[src/rtl/fetch_ctrl.sv]
// Instruction fetch controller: one outstanding imem request, redirect/drain handling, registered decode word.
// Optional: define FETCH_CTRL_MISALIGN_TRAP_EN to trap misaligned redirects into a sticky ERR state.
module fetch_ctrl #(
  parameter logic [31:0] RESET_PC = 32'h0000_0000
) (
  input  logic        clock,
  input  logic        reset,
  output logic        imem_req,
  output logic [31:0] imem_addr,
  input  logic        imem_rvalid,
  input  logic [31:0] imem_rdata,
  input  logic        redirect_valid,
  input  logic [31:0] redirect_pc,
  input  logic        stall,
  output logic [31:0] Instruction,
  output logic [31:0] instr_pc,
  output logic        instr_valid,
  output logic        misalign_err
);

  typedef enum logic [2:0] {
    S_IDLE,
    S_REQ,
    S_WAIT,
    S_HOLD,
    S_DRAIN
`ifdef FETCH_CTRL_MISALIGN_TRAP_EN
    , S_ERR
`endif
  } state_t;

  state_t      r_state;
  logic [31:0] r_pc;
  logic [31:0] r_instr;
  logic [31:0] r_instrPc;
  logic        r_valid;
  logic        r_req;
  logic [31:0] w_redirTarget;

  // Low address bits are dropped; with the trap enabled they are already zero when used.
  assign w_redirTarget = redirect_pc & 32'hFFFF_FFFC;

`ifdef FETCH_CTRL_MISALIGN_TRAP_EN
  logic r_misalign;
  logic w_misaligned;
  assign w_misaligned = redirect_valid && (redirect_pc[1:0] != 2'b00);
  assign misalign_err = r_misalign;
`else
  assign misalign_err = 1'b0;
`endif

  assign imem_req    = r_req;
  assign imem_addr   = r_pc;
  assign Instruction = r_instr;
  assign instr_pc    = r_instrPc;
  assign instr_valid = r_valid;

  // A redirect outranks everything; a response that was in flight when it hit is drained, never shown.
  always_ff @(posedge clock or posedge reset) begin
    if (reset) begin
      r_state   <= S_IDLE;
      r_pc      <= RESET_PC;
      r_instr   <= 32'h0;
      r_instrPc <= 32'h0;
      r_valid   <= 1'b0;
      r_req     <= 1'b0;
`ifdef FETCH_CTRL_MISALIGN_TRAP_EN
      r_misalign <= 1'b0;
`endif
    end else begin
      r_req <= 1'b0;
`ifdef FETCH_CTRL_MISALIGN_TRAP_EN
      if (r_state == S_ERR) begin
        r_state <= S_ERR;
      end else if (w_misaligned) begin
        r_misalign <= 1'b1;
        r_valid    <= 1'b0;
        r_state    <= S_ERR;
      end else
`endif
      if (redirect_valid) begin
        r_pc    <= w_redirTarget;
        r_valid <= 1'b0;
        if ((r_state == S_REQ) ||
            ((r_state == S_WAIT) && !imem_rvalid) ||
            ((r_state == S_DRAIN) && !imem_rvalid)) begin
          r_state <= S_DRAIN;
        end else begin
          r_state <= S_REQ;
          r_req   <= 1'b1;
        end
      end else begin
        case (r_state)
          S_IDLE: begin
            r_state <= S_REQ;
            r_req   <= 1'b1;
          end
          S_REQ: begin
            r_state <= S_WAIT;
          end
          S_WAIT: begin
            if (imem_rvalid) begin
              r_instr   <= imem_rdata;
              r_instrPc <= r_pc;
              r_valid   <= 1'b1;
              r_pc      <= r_pc + 32'd4;
              r_state   <= S_HOLD;
            end
          end
          S_HOLD: begin
            if (!stall) begin
              r_valid <= 1'b0;
              r_state <= S_REQ;
              r_req   <= 1'b1;
            end
          end
          S_DRAIN: begin
            if (imem_rvalid) begin
              r_state <= S_REQ;
              r_req   <= 1'b1;
            end
          end
          default: begin
            r_state <= S_IDLE;
          end
        endcase
      end
    end
  end

endmodule

[config.mk]
export PLATFORM = asap7
export DESIGN_NAME = fetch_ctrl
export DESIGN_NICKNAME = d
export VERILOG_FILES = /design/src/rtl/fetch_ctrl.sv
export SDC_FILE = /design/constraint.sdc
export NUM_CORES = 1
export LEC_CHECK = 0
export BUFFER_PORTS_ARGS = -buffer_cell BUFx3_ASAP7_75t_R
export CAP_MARGIN = 25
export CORE_UTILIZATION = 33
export CORNER = BC
export CTS_CLUSTER_DIAMETER = 50
export DETAILED_ROUTE_END_ITERATION = 16
export PLACE_DENSITY_LB_ADDON = 0.3
export SYNTH_ARGS = -nofsm -noshare
export SYNTH_HDL_FRONTEND = slang
export SYNTH_SLANG_ARGS = --single-unit
[constraint.sdc]
# times in ps, capacitances in fF
create_clock -name clock -period 440 [get_ports clock]
set_clock_uncertainty 15 [all_clocks]
set_input_delay 44 -clock clock [delete_from_list [all_inputs] [get_ports clock]]
set_output_delay 44 -clock clock [all_outputs]
set_load 3 [all_outputs]
==> results of run 1 <==
-- layout by cell type (no fill, tap or decap), drive strengths merged --
master,Yosys,final
INV,103,109
OA21,64,64
OA211,3,3
XNOR2,20,20
AND2,26,26
OR4,21,21
AND3,6,6
TIELO,1,5
AND4,2,2
AO33,1,1
NAND2,35,35
AO221,5,5
AO21,27,27
OR2,43,43
OAI21,5,5
NOR2,5,5
DFFASRHQN,97,97
AO31,1,1
OA22,2,2
OR5,7,7
AOI21,2,2
TIEHI,1,97
BUF,32,241
OR3,18,18
-- worst min-delay path, cell delays in order --
cell                delay [ps]
BUFx3_ASAP7_75t_R           10
INVx2_ASAP7_75t_R            4
BUFx6f_ASAP7_75t_R          38
-- cell families (layout without fill, tap and decap cells) --
logic type      Yosys count  count (layout)  synth area share
simple gates            163             163             0.203
xor+xnor                 20              20            0.0444
flops                    97              97             0.500
buf+inv                 135             350            0.0961
other cells               2             102           0.00119
compound gates          110             110             0.156
-- power by group --
group | leakage (uW) | internal, uW | total [uW] | switching, uW
Sequential | 0.0114 | 504 | 569 | 64.5
Clock | 0.00120 | 67.9 | 189 | 121
Combinational | 0.0387 | 372 | 716 | 344
-- timing repair --
action,4_1_cts,5_1_grt
hold buffers,65,0
setup buffers,0,0
endpoints found under the hold margin,61,0
-- state kept, by name (all words and copies together), names as in the netlist --
name and flops:
imem_addr 30, instr_pc 30, Instruction 32, r_state 3, imem_req 1, instr_valid 1
-- stage by stage --
stage	cells	util	power [uW]	area (um2)
2_1_floorplan	627	-	1040	77.9
3_3_place_gp	871	0.421	1290	93.2
3_5_place_dp	871	0.421	1290	93.2
4_1_cts	952	0.450	1490	99.5
5_1_grt	952	0.450	1530	99.5
6_report	952	0.450	1470	99.5
-- cell type report --
class / count / area, um2
multi-input cells: 293 / 29.7
clock inverters: 6 / 0.496
tie cells: 102 / 4.46
flip-flops and latches: 97 / 36.8
well taps: 110 / 3.21
fillers: 1184 / 122
clock buffers: 10 / 1.09
repair buffers: 231 / 19.3
inverters: 103 / 4.52
-- path summary, 6_finish.rpt --
path	from	endpoint	slack [ps]	cells past startpoint
setup / recovery	r_state[1]	Instruction[29]	165	4
hold / removal	reset	Instruction[27]	5	3
setup reg to reg	r_state[1]	Instruction[29]	165	4
hold reg to reg	instr_pc[27]	instr_pc[27]	25	1
max in group asynchronous	reset	imem_addr[15]	366	3
min in group clock	redirect_pc[28]	imem_addr[28]	5	3
-- per-layer routing --
metal  track usage  vias to the layer above  share of wire
M1               -                     2178              -
M2           0.181                     3069           0.41
M3           0.134                      338           0.44
M4          0.0286                       87           0.10
M5          0.0245                        0          0.044
M6               0                        0              0
M7               0                        -              0
==> results.txt, run 1 <==
----------------------------------------------------
[Clocking]
  Clock Sink Count ... 97
  Total of cells resized after clock tree synthesis ... 0
  Clock buffer depth ... 2
  Post-CTS clock slew at the launch and capture registers of the worst setup and hold paths ... 23 ps
  Clock buffers created by TritonCTS ... 9
  Max H-tree Level ... 3
  Root Buffer ... BUFx4_ASAP7_75t_R
  TritonCTS clock tree ... built
  Clock latency on the worst-skew pair ... between 50 and 60 ps

[Power]
  P per Cell Area ... 14800 nW/um2
  Leakage power ... 0.0513 uW
  VDD IR max ... 3.92 mV

[Outcome]
  Outcome ... finished clean

[GRT]
  Total congestion overflow after global routing ... 0
  First-pass GRT wire length ... 2.69 mm
  Maximum number of pins on one net before global-route repair ... 98
  Global routing usage summed across all routing layers ... 0.0742
  Vias in the first global route ... slightly above 5000

[Floorplanning]
  Chip width ... around 17 um
  Floorplan die height ... 16.9 um
  Count of pins on the block boundary ... 168
  Standard cell core area ... 221 um2
  Number of rows created at floorplan ... 55
  Overall die area ... 287 um2
  Effective utilization at floorplan ... 0.332

[Yosys]
  Post-synthesis sequential area ratio ... 0.500
  Cell types with the largest area share after synthesis ... DFFASRHQNx1_ASAP7_75t_R 50%, OA21x2_ASAP7_75t_R 8.9%, INVx1_ASAP7_75t_R 6.1%
  Fraction of synthesized cell area taken by the top area cell type ... 0.500
  Number of warnings issued by yosys ... 1
  Post-synthesis instance total ... 527
  Leading area contributor after synthesis ... DFFASRHQNx1_ASAP7_75t_R
  Synthesized area ... 73.6 um2
  Most instantiated library cell after synthesis ... INVx1_ASAP7_75t_R
  Syn_area_per_cell ... 0.140 um2
  Most common flop cell mapped by yosys ... DFFASRHQNx1_ASAP7_75t_R
  Async SR Flop Fraction ... 1.00
  Most frequent cells after synthesis ... 103 x INVx1_ASAP7_75t_R, 97 x DFFASRHQNx1_ASAP7_75t_R, 64 x OA21x2_ASAP7_75t_R
  Distinct cells, synth ... 30
  Number of synthesized register bits ... 97

[Routing]
  DR vias/cell ... roughly 6.0
  Pre-antenna DRT Iters ... 4
  Total via count in the routed design ... 5672
  DRC violations left ... 0
  Wire length per cell after detailed routing ... 1.84 um
  M3 Wirelength ... 765 um
  Aggregate routed wire length ... 1.75 mm
  Routed length on M4 ... 182 um
  Count of antenna-violating nets left after detailed routing ... 0
  DR iter-0 viols ... 110
  M2 Wirelength ... 722 um

[Place]
  Total of buffers placed on input and output ports ... 160
  Pre-CTS WS ... 157 ps
  Post-DP HPWL ... ~1.2 mm
  GPL Wtd Cong ... 0.527

[Timing]
  Count of final hold-check violations ... 0
  Timing-limited maximum frequency ... 3630 MHz
  Final period utilization ... 0.626
  Headroom to the max-slew limit ... 0.565
  Tmin final ... 275 ps
  Fin Setup TNS ... 0 ps
  Final setup vio count ... 0
  Setup repair after global routing missed its margin ... false
  Max-slew violations ... 0
  Worst hold slack ... 4.91 ps
  Post-route setup slack ... 165 ps
  Transition time at the pin with the least slew margin ... 139 ps

[Worst setup path]
  Max stage delay on crit path ... 69 ps
  Slowest stage cell, crit path ... DFFASRHQNx1_ASAP7_75t_R
  Critical path class ... flop to flop
  Critical path launch point type ... flop
  Type of destination of the critical path ... flop
  Critical-path cell list ... NOR2x1 -> AND4x2 -> BUFx3 -> OA21x2
  Data required time of the worst path ... 461 ps
  Critical Path AT ... 296 ps
  Top cell family by delay on the critical path ... simple AND/OR/NAND/NOR gates
  Critical path buffers and inverters ... 1
  Crit Path Max Fanout ... 49

[Min path]
  Worst Hold Class ... input port to async pin

[Layout]
  Layout Nets ... 906
  Final antenna diode count ... 0
  Ratio of cells with drive above 1 in the final layout ... 0.483
  Relative area change from synthesis to final layout ... 35.3%

[Flow run]
  Max capacitance violation total ... 0

----------------------------------------------------
(Power assumes the default switching activity.)
==> inputs of run 2 (changes only) <==
clock period = 288 ps   (was 440 ps; I/O delays follow)
==> run 2 against run 1 <==
Global-route usage rose by 0.35 points. Highest routed layer unchanged. Sequential share of layout area fell by 2.2 points. Critical path type unchanged. Die area did not move. Via count rose by 8.4%.
==> results.txt, run 2 (same netlist as run 1, synthesis figures left out) <==
----------------------------------------------------
[Outcome]
  Outcome ... finished clean (unchanged)

[Worst setup path]
  Critical register-to-register path endpoint ... imem_addr[16] (was Instruction[29])
  Number of stages on the worst setup path ... 5 (was 4)
  Top cell family by delay on the critical path ... simple AND/OR/NAND/NOR gates (unchanged)
  Endpoint of the worst setup timing path ... imem_addr[16] (was Instruction[29])
  Max stage delay on crit path ... 61 ps (was 69 ps)
  Reg2reg start ... r_state[2] (was r_state[1])
  Worst reg2reg path depth ... 5 (was 4)
  Critical path launch point type ... flop (unchanged)
  Critical path buffers and inverters ... 1 (unchanged)
  Critical Path AT ... 269 ps (was 296 ps)
  Critical path class ... flop to flop (unchanged)
  Slowest stage cell, crit path ... DFFASRHQNx1_ASAP7_75t_R (unchanged)
  Critical-path cell list ... INVx1 -> OR3x2 -> OR5x1 -> XNOR2x2 -> AO21x1 (was NOR2x1 -> AND4x2 -> BUFx3 -> OA21x2)
  Data required time of the worst path ... 310 ps (was 461 ps)
  Reg-to-reg slack, setup ... 41 ps (was 165 ps)
  Crit Path Max Fanout ... 23 (was 49)
  Worst setup path start ... r_state[2] (was r_state[1])
  Type of destination of the critical path ... flop (unchanged)

[Floorplanning]
  Count of pins on the block boundary ... 168 (unchanged)
  Overall die area ... 287 um2 (unchanged)
  Chip width ... 16.9 um (unchanged)
  Number of rows created at floorplan ... 55 (unchanged)
  Effective utilization at floorplan ... 0.332 (unchanged)
  Standard cell core area ... 221 um2 (unchanged)
  Floorplan die height ... 16.9 um (unchanged)

[Clocking]
  Clock latency on the worst-skew pair ... 49 ps (was 51 ps)
  Post-CTS clock slew at the launch and capture registers of the worst setup and hold paths ... 21 ps (was 23 ps)
  Clock buffers created by TritonCTS ... 9 (unchanged)
  TritonCTS clock tree ... built (unchanged)
  Root Buffer ... BUFx4_ASAP7_75t_R (unchanged)
  Clock Sink Count ... 97 (unchanged)
  Max H-tree Level ... 3 (unchanged)
  Post-CTS setup buffer count ... 0 (unchanged)
  Clock buffer depth ... 2 (unchanged)

[Power]
  Leakage power ... 0.0556 uW (was 0.0513 uW)
  P per Cell Area ... 22000 nW/um2 (was 14800 nW/um2)
  VDD IR max ... 5.97 mV (was 3.92 mV)

[Layout]
  Combined area of the multi-input logic cells ... 29.7 um2 (unchanged)
  Most frequent standard cell in the layout excluding fill and tap cells ... BUFx3_ASAP7_75t_R (unchanged)
  Layout Nets ... 983 (was 906)
  Most frequent cells in the layout ... 166 x BUFx3_ASAP7_75t_R, 137 x BUFx2_ASAP7_75t_R, 102 x INVx1_ASAP7_75t_R, 97 x DFFASRHQNx1_ASAP7_75t_R, 97 x TIEHIx1_ASAP7_75t_R (was 165 x BUFx3_ASAP7_75t_R, 102 x INVx1_ASAP7_75t_R, 97 x DFFASRHQNx1_ASAP7_75t_R, 97 x TIEHIx1_ASAP7_75t_R, 65 x BUFx2_ASAP7_75t_R)
  Register area ... 36.8 um2 (unchanged)
  Ratio of cells with drive above 1 in the final layout ... 0.527 (was 0.483)
  Total of fill cells in the finished design ... 1162 (was 1184)
  Final cell count without fillers ... 1029 (was 952)
  Relative area change from synthesis to final layout ... 43.8% (was 35.3%)
  Final antenna diode count ... 0 (unchanged)
  Number of flip-flops in the largest register ... 32 (unchanged)

[Routing]
  Wire length per cell after detailed routing ... 1.78 um (was 1.84 um)
  Aggregate routed wire length ... 1.83 mm (was 1.75 mm)
  Routed length on M4 ... 177 um (was 182 um)
  DRC violations left ... 0 (unchanged)
  M3 Wirelength ... 841 um (was 765 um)
  Total via count in the routed design ... 6146 (was 5672)
  Pre-antenna DRT Iters ... 4 (unchanged)
  DR vias/cell ... 5.97 (was 5.96)
  Count of antenna-violating nets left after detailed routing ... 0 (unchanged)
  DR iter-0 viols ... 83 (was 110)
  M2 Wirelength ... 729 um (was 722 um)

[Timing]
  Max-slew violations ... 0 (unchanged)
  Timing-limited maximum frequency ... 4050 MHz (was 3630 MHz)
  Headroom to the max-slew limit ... 0.740 (was 0.565)
  Transition time at the pin with the least slew margin ... 83.2 ps (was 139 ps)
  Final period utilization ... 0.858 (was 0.626)
  Fin Setup TNS ... 0 ps (unchanged)
  Tmin final ... 247 ps (was 275 ps)
  Final setup vio count ... 0 (unchanged)
  Setup repair after global routing missed its margin ... false (unchanged)
  Count of final hold-check violations ... 0 (unchanged)

[Place]
  Total of buffers placed on input and output ports ... 160 (unchanged)
  GPL Wtd Cong ... 0.540 (was 0.527)
  Number of instances in the placed design ... 876 (was 871)
  Post-DP HPWL ... 1.29 mm (was 1.24 mm)

[Flow run]
  Max capacitance violation total ... 0 (unchanged)

[GRT]
  Total congestion overflow after global routing ... 0 (unchanged)
  Maximum number of pins on one net before global-route repair ... 54 (was 98)
  Vias in the first global route ... 5642 (was 5130)
  Global routing usage summed across all routing layers ... 0.0777 (was 0.0742)
  First-pass GRT wire length ... 2.82 mm (was 2.69 mm)

[Min path]
  Worst hold start ... redirect_pc[29]
  Worst Hold Class ... input port to flop (was input port to async pin)

----------------------------------------------------
[run 2: cell count changes in the layout (fill, tap and decap cells not counted)]
cell | previous run | this run
INVx4_ASAP7_75t_R | 2 | 0
BUFx3_ASAP7_75t_R | 165 | 166
BUFx12_ASAP7_75t_R | 0 | 1
BUFx8_ASAP7_75t_R | 1 | 3
INVx3_ASAP7_75t_R | 3 | 2
BUFx6f_ASAP7_75t_R | 1 | 5
BUFx2_ASAP7_75t_R | 65 | 137
[run 2: per-layer routing]
| layer | track usage | up-vias | share of wire |
|---|---|---|---|
| M7 | 0 | - | 0 |
| M3 | 0.149 | 355 | 0.46 |
| M5 | 0.0278 | 0 | 0.045 |
| M4 | 0.0235 | 91 | 0.097 |
| M1 | - | 2334 | - |
| M6 | 0 | 0 | 0 |
| M2 | 0.182 | 3366 | 0.40 |
[run 2: where the power goes]
| group | leakage [uW] | total (uW) | internal [uW] | switching (uW) |
|---|---|---|---|---|
| Combinational | 0.0426 | 1140 | 591 | 547 |
| Sequential | 0.0114 | 861 | 770 | 91.5 |
| Clock | 0.00155 | 325 | 151 | 173 |
| Total | 0.0556 | 2320 | 1510 | 812 |
[run 2: area by class of cell]
class,instances,share of cell area
sequential,97,0.348
multi-input combinational,293,0.280
clock inverter,3,0.00234
clock buffer,13,0.0159
tie,102,0.0422
inverter,103,0.0427
timing repair buffer,308,0.239
tap,110,0.0303
[run 2: worst min path at each step]
stage	slack (ps)	cells past startpoint	to
2_1_floorplan	16	1	imem_addr[4]
3_3_place_gp	24	1	instr_pc[27]
3_5_place_dp	25	1	instr_pc[27]
4_1_cts	0.2	4	imem_addr[28]
5_1_grt	0.1	4	imem_addr[29]
6_report	3	4	imem_addr[29]
[run 2: worst min-delay path, delay by kind of cell]
| family | cells | cell delay (ps) |
|---|---|---|
| AO/OA/AOI/OAI | 1 | 18 |
| buffers and inverters | 3 | 34 |
[run 2: through the flow]
stage               hold slack, ps   util  setup slack [ps]  power, uW  instance area (um2)
finish                        3.47  0.478              41.0       2320                  106
global route                 0.103  0.478              34.6       2410                  106
CTS                          0.156  0.478              41.6       2340                  106
detailed placement            24.5  0.424              46.5       1980                 93.9
global placement              24.5  0.424              46.2       1970                 93.9
floorplan                     16.1      -              66.5       1590                 77.9
[run 2: timing repair]
action,4_1_cts,5_1_grt
endpoints found under the hold margin,88,1
hold buffers,136,1
gates resized for setup,0,0
endpoints found under the setup margin,0,0
==> inputs of run 3 (changes only) <==
RECOVER_POWER = 50   (was not set)
==> run 3 against run 2 <==
Combinational power is 5% lower. Sequential power hardly changed. Largest cell class unchanged. Sequential share of layout area is 0.26 points higher. Non-clock buffer count stayed put. Flip-flop and latch count stayed put.
==> results.txt, run 3 (same netlist as run 1, synthesis figures left out) <==
----------------------------------------------------
[GRT]
  Most congested layer reported by global routing ... M2 (unchanged)
  First-pass GRT wire length ... 2.82 mm (unchanged)
  M4 track utilization from global routing ... 0.0235 (unchanged)
  Maximum number of pins on one net before global-route repair ... 54 (unchanged)
  Total congestion overflow after global routing ... 0 (unchanged)
  Global routing usage summed across all routing layers ... 0.0777 (unchanged)
  Vias in the first global route ... 5642 (unchanged)
  Fraction of M3 tracks used by global routing ... 0.149 (unchanged)
  GR Layer Usage M2 ... 0.182 (unchanged)

[Clocking]
  TritonCTS clock tree ... built (unchanged)
  Max H-tree Level ... 3 (unchanged)
  Clock latency on the worst-skew pair ... 50 ps (was 49 ps)
  Root Buffer ... BUFx4_ASAP7_75t_R (unchanged)
  Total of cells resized after clock tree synthesis ... 0 (unchanged)
  Clock buffer depth ... 2 (unchanged)
  Post-CTS setup buffer count ... 0 (unchanged)
  Clock buffers created by TritonCTS ... 9 (unchanged)
  Post-CTS clock slew at the launch and capture registers of the worst setup and hold paths ... 21 ps (about the same)
  Clock Sink Count ... 97 (unchanged)

[Power]
  Net switching fraction of the power ... 0.355 (was 0.349)
  Register share of total power ... 0.379 (was 0.371)
  Sw Pwr ... 806 uW (was 812 uW)
  Total design power ... 2270 uW (was 2320 uW)
  Internal Dissipation ... 1460 uW (was 1510 uW)
  VDD IR max ... 5.81 mV (was 5.97 mV)
  Combinational share of power ... 0.478 (was 0.490)
  P per Cell Area ... 21600 nW/um2 (was 22000 nW/um2)
  Leakage power ... 0.0544 uW (was 0.0556 uW)
  Clock Power Share ... 0.143 (was 0.140)

[Timing]
  Count of final hold-check violations ... 0 (unchanged)
  Final period utilization ... 0.858 (about the same)
  Final setup vio count ... 0 (unchanged)
  Headroom to the max-slew limit ... 0.447 (was 0.740)
  Transition time at the pin with the least slew margin ... 177 ps (was 83.2 ps)
  Setup repair after global routing missed its margin ... false (unchanged)
  Fin Setup TNS ... 0 ps (unchanged)
  Max-slew violations ... 0 (unchanged)
  Tmin final ... 247 ps (about the same)
  Timing-limited maximum frequency ... 4050 MHz (about the same)

[Worst setup path]
  Top cell family by delay on the critical path ... simple AND/OR/NAND/NOR gates (unchanged)
  Slowest stage cell, crit path ... DFFASRHQNx1_ASAP7_75t_R (unchanged)
  Critical path buffers and inverters ... 1 (unchanged)
  Critical-path cell list ... INVx1 -> OR3x2 -> OR5x1 -> XNOR2x2 -> AO21x1 (unchanged)
  Critical path class ... flop to flop (unchanged)
  Type of destination of the critical path ... flop (unchanged)
  Data required time of the worst path ... 310 ps (about the same)
  Critical path launch point type ... flop (unchanged)
  Crit Path Max Fanout ... 23 (unchanged)
  Max stage delay on crit path ... 61 ps (about the same)
  Critical Path AT ... 269 ps (about the same)

[Place]
  GPL Wtd Cong ... 0.540 (unchanged)
  Post-DP HPWL ... 1.29 mm (unchanged)
  Placed Area ... 93.9 um2 (unchanged)
  Total of buffers placed on input and output ports ... 160 (unchanged)

[Routing]
  Count of antenna-violating nets left after detailed routing ... 0 (unchanged)
  DR vias/cell ... 5.93 (was 5.97)
  DR iter-0 viols ... 102 (was 83)
  Total via count in the routed design ... 6106 (was 6146)
  M3 Wirelength ... 839 um (was 841 um)
  Aggregate routed wire length ... 1.83 mm (about the same)
  Wire length per cell after detailed routing ... 1.78 um (about the same)
  Routed length on M4 ... 174 um (was 177 um)
  DRC violations left ... 0 (unchanged)
  Pre-antenna DRT Iters ... 4 (unchanged)
  M2 Wirelength ... 733 um (was 729 um)

[Layout]
  Most frequent standard cell in the layout excluding fill and tap cells ... BUFx2_ASAP7_75t_R (was BUFx3_ASAP7_75t_R)
  Most frequent cells in the layout ... 185 x BUFx2_ASAP7_75t_R, 119 x BUFx3_ASAP7_75t_R, 103 x INVx1_ASAP7_75t_R, 97 x DFFASRHQNx1_ASAP7_75t_R, 97 x TIEHIx1_ASAP7_75t_R (was 166 x BUFx3_ASAP7_75t_R, 137 x BUFx2_ASAP7_75t_R, 102 x INVx1_ASAP7_75t_R, 97 x DFFASRHQNx1_ASAP7_75t_R, 97 x TIEHIx1_ASAP7_75t_R)
  Ratio of cells with drive above 1 in the final layout ... 0.526 (was 0.527)
  Relative area change from synthesis to final layout ... 42.7% (was 43.8%)
  Final antenna diode count ... 0 (unchanged)
  Layout Nets ... 983 (unchanged)
  Number of flip-flops in the largest register ... 32 (unchanged)
  Final non-filler cell area ... 105 um2 (was 106 um2)
  Total of fill cells in the finished design ... 1183 (was 1162)

[Floorplanning]
  Standard cell core area ... 221 um2 (unchanged)
  Chip width ... 16.9 um (unchanged)
  Floorplan die height ... 16.9 um (unchanged)
  Number of rows created at floorplan ... 55 (unchanged)
  Count of pins on the block boundary ... 168 (unchanged)
  Effective utilization at floorplan ... 0.332 (unchanged)
  Overall die area ... 287 um2 (unchanged)

[Outcome]
  Outcome ... finished clean (unchanged)

[Flow run]
  Max capacitance violation total ... 0 (unchanged)

[Min path]
  Worst Hold Class ... input port to flop (unchanged)

----------------------------------------------------
[run 3: cell count changes in the layout (fill, tap and decap cells not counted)]
cell | previous run | this run
BUFx6f_ASAP7_75t_R | 5 | 4
INVx1_ASAP7_75t_R | 102 | 103
INVx2_ASAP7_75t_R | 1 | 0
BUFx3_ASAP7_75t_R | 166 | 119
BUFx2_ASAP7_75t_R | 137 | 185
[run 3: per-layer routing]
metal	share of wire	vias to the layer above
M7	0	-
M2	0.40	3325
M4	0.095	88
M3	0.46	361
M5	0.045	0
M6	0	0
M1	-	2332
[run 3: layout make-up]
class	instances	area, um2	share of cell area
Sequential cell	97	36.8	0.350
Multi-Input combinational cell	293	29.7	0.282
Tie cell	102	4.46	0.0425
Inverter	103	4.51	0.0429
Clock buffer	13	1.68	0.0160
Clock inverter	3	0.248	0.00236
Tap cell	110	3.21	0.0305
Timing Repair Buffer	308	24.5	0.233
[run 3: repair_timing]
action,in CTS,in global routing
setup endpoints to repair,0,0
hold endpoints to repair,88,1
hold buffers,136,1
[run 3: worst paths after layout]
check	startpoint	end	slack (ps)	cells after the start
max in group asynchronous	reset	instr_pc[12]	109	6
worst max register to register	r_state[2]	imem_addr[16]	41	5
worst min register to register	instr_pc[27]	instr_pc[27]	25	1
worst min-delay path	redirect_pc[29]	imem_addr[29]	3	4
worst max-delay path	r_state[2]	imem_addr[16]	41	5
min in group asynchronous	reset	Instruction[22]	25	5
[run 3: per-stage QoR]
| step | instances | utilization | hold slack, ps | worst slack (ps) |
|---|---|---|---|---|
| floorplan | 627 | - | 16.1 | 66.5 |
| global placement | 876 | 0.424 | 24.5 | 46.2 |
| detailed placement | 876 | 0.424 | 24.5 | 46.5 |
| CTS | 1028 | 0.478 | 0.156 | 41.6 |
| global route | 1029 | 0.474 | 0.103 | 34.6 |
| finish | 1029 | 0.474 | 3.48 | 41.0 |
[run 3: worst min-delay path, cell delays in order]
cell                 delay, ps
BUFx2_ASAP7_75t_R           11
BUFx3_ASAP7_75t_R           11
BUFx2_ASAP7_75t_R           12
AO221x1_ASAP7_75t_R         18
[run 3: power by group through the flow]
stage	clock [uW]	combinational, uW	sequential, uW
floorplan	0	722	864
global placement	0	1100	875
detailed placement	0	1100	878
CTS	334	1140	861
global route	347	1130	871
finish	325	1080	862
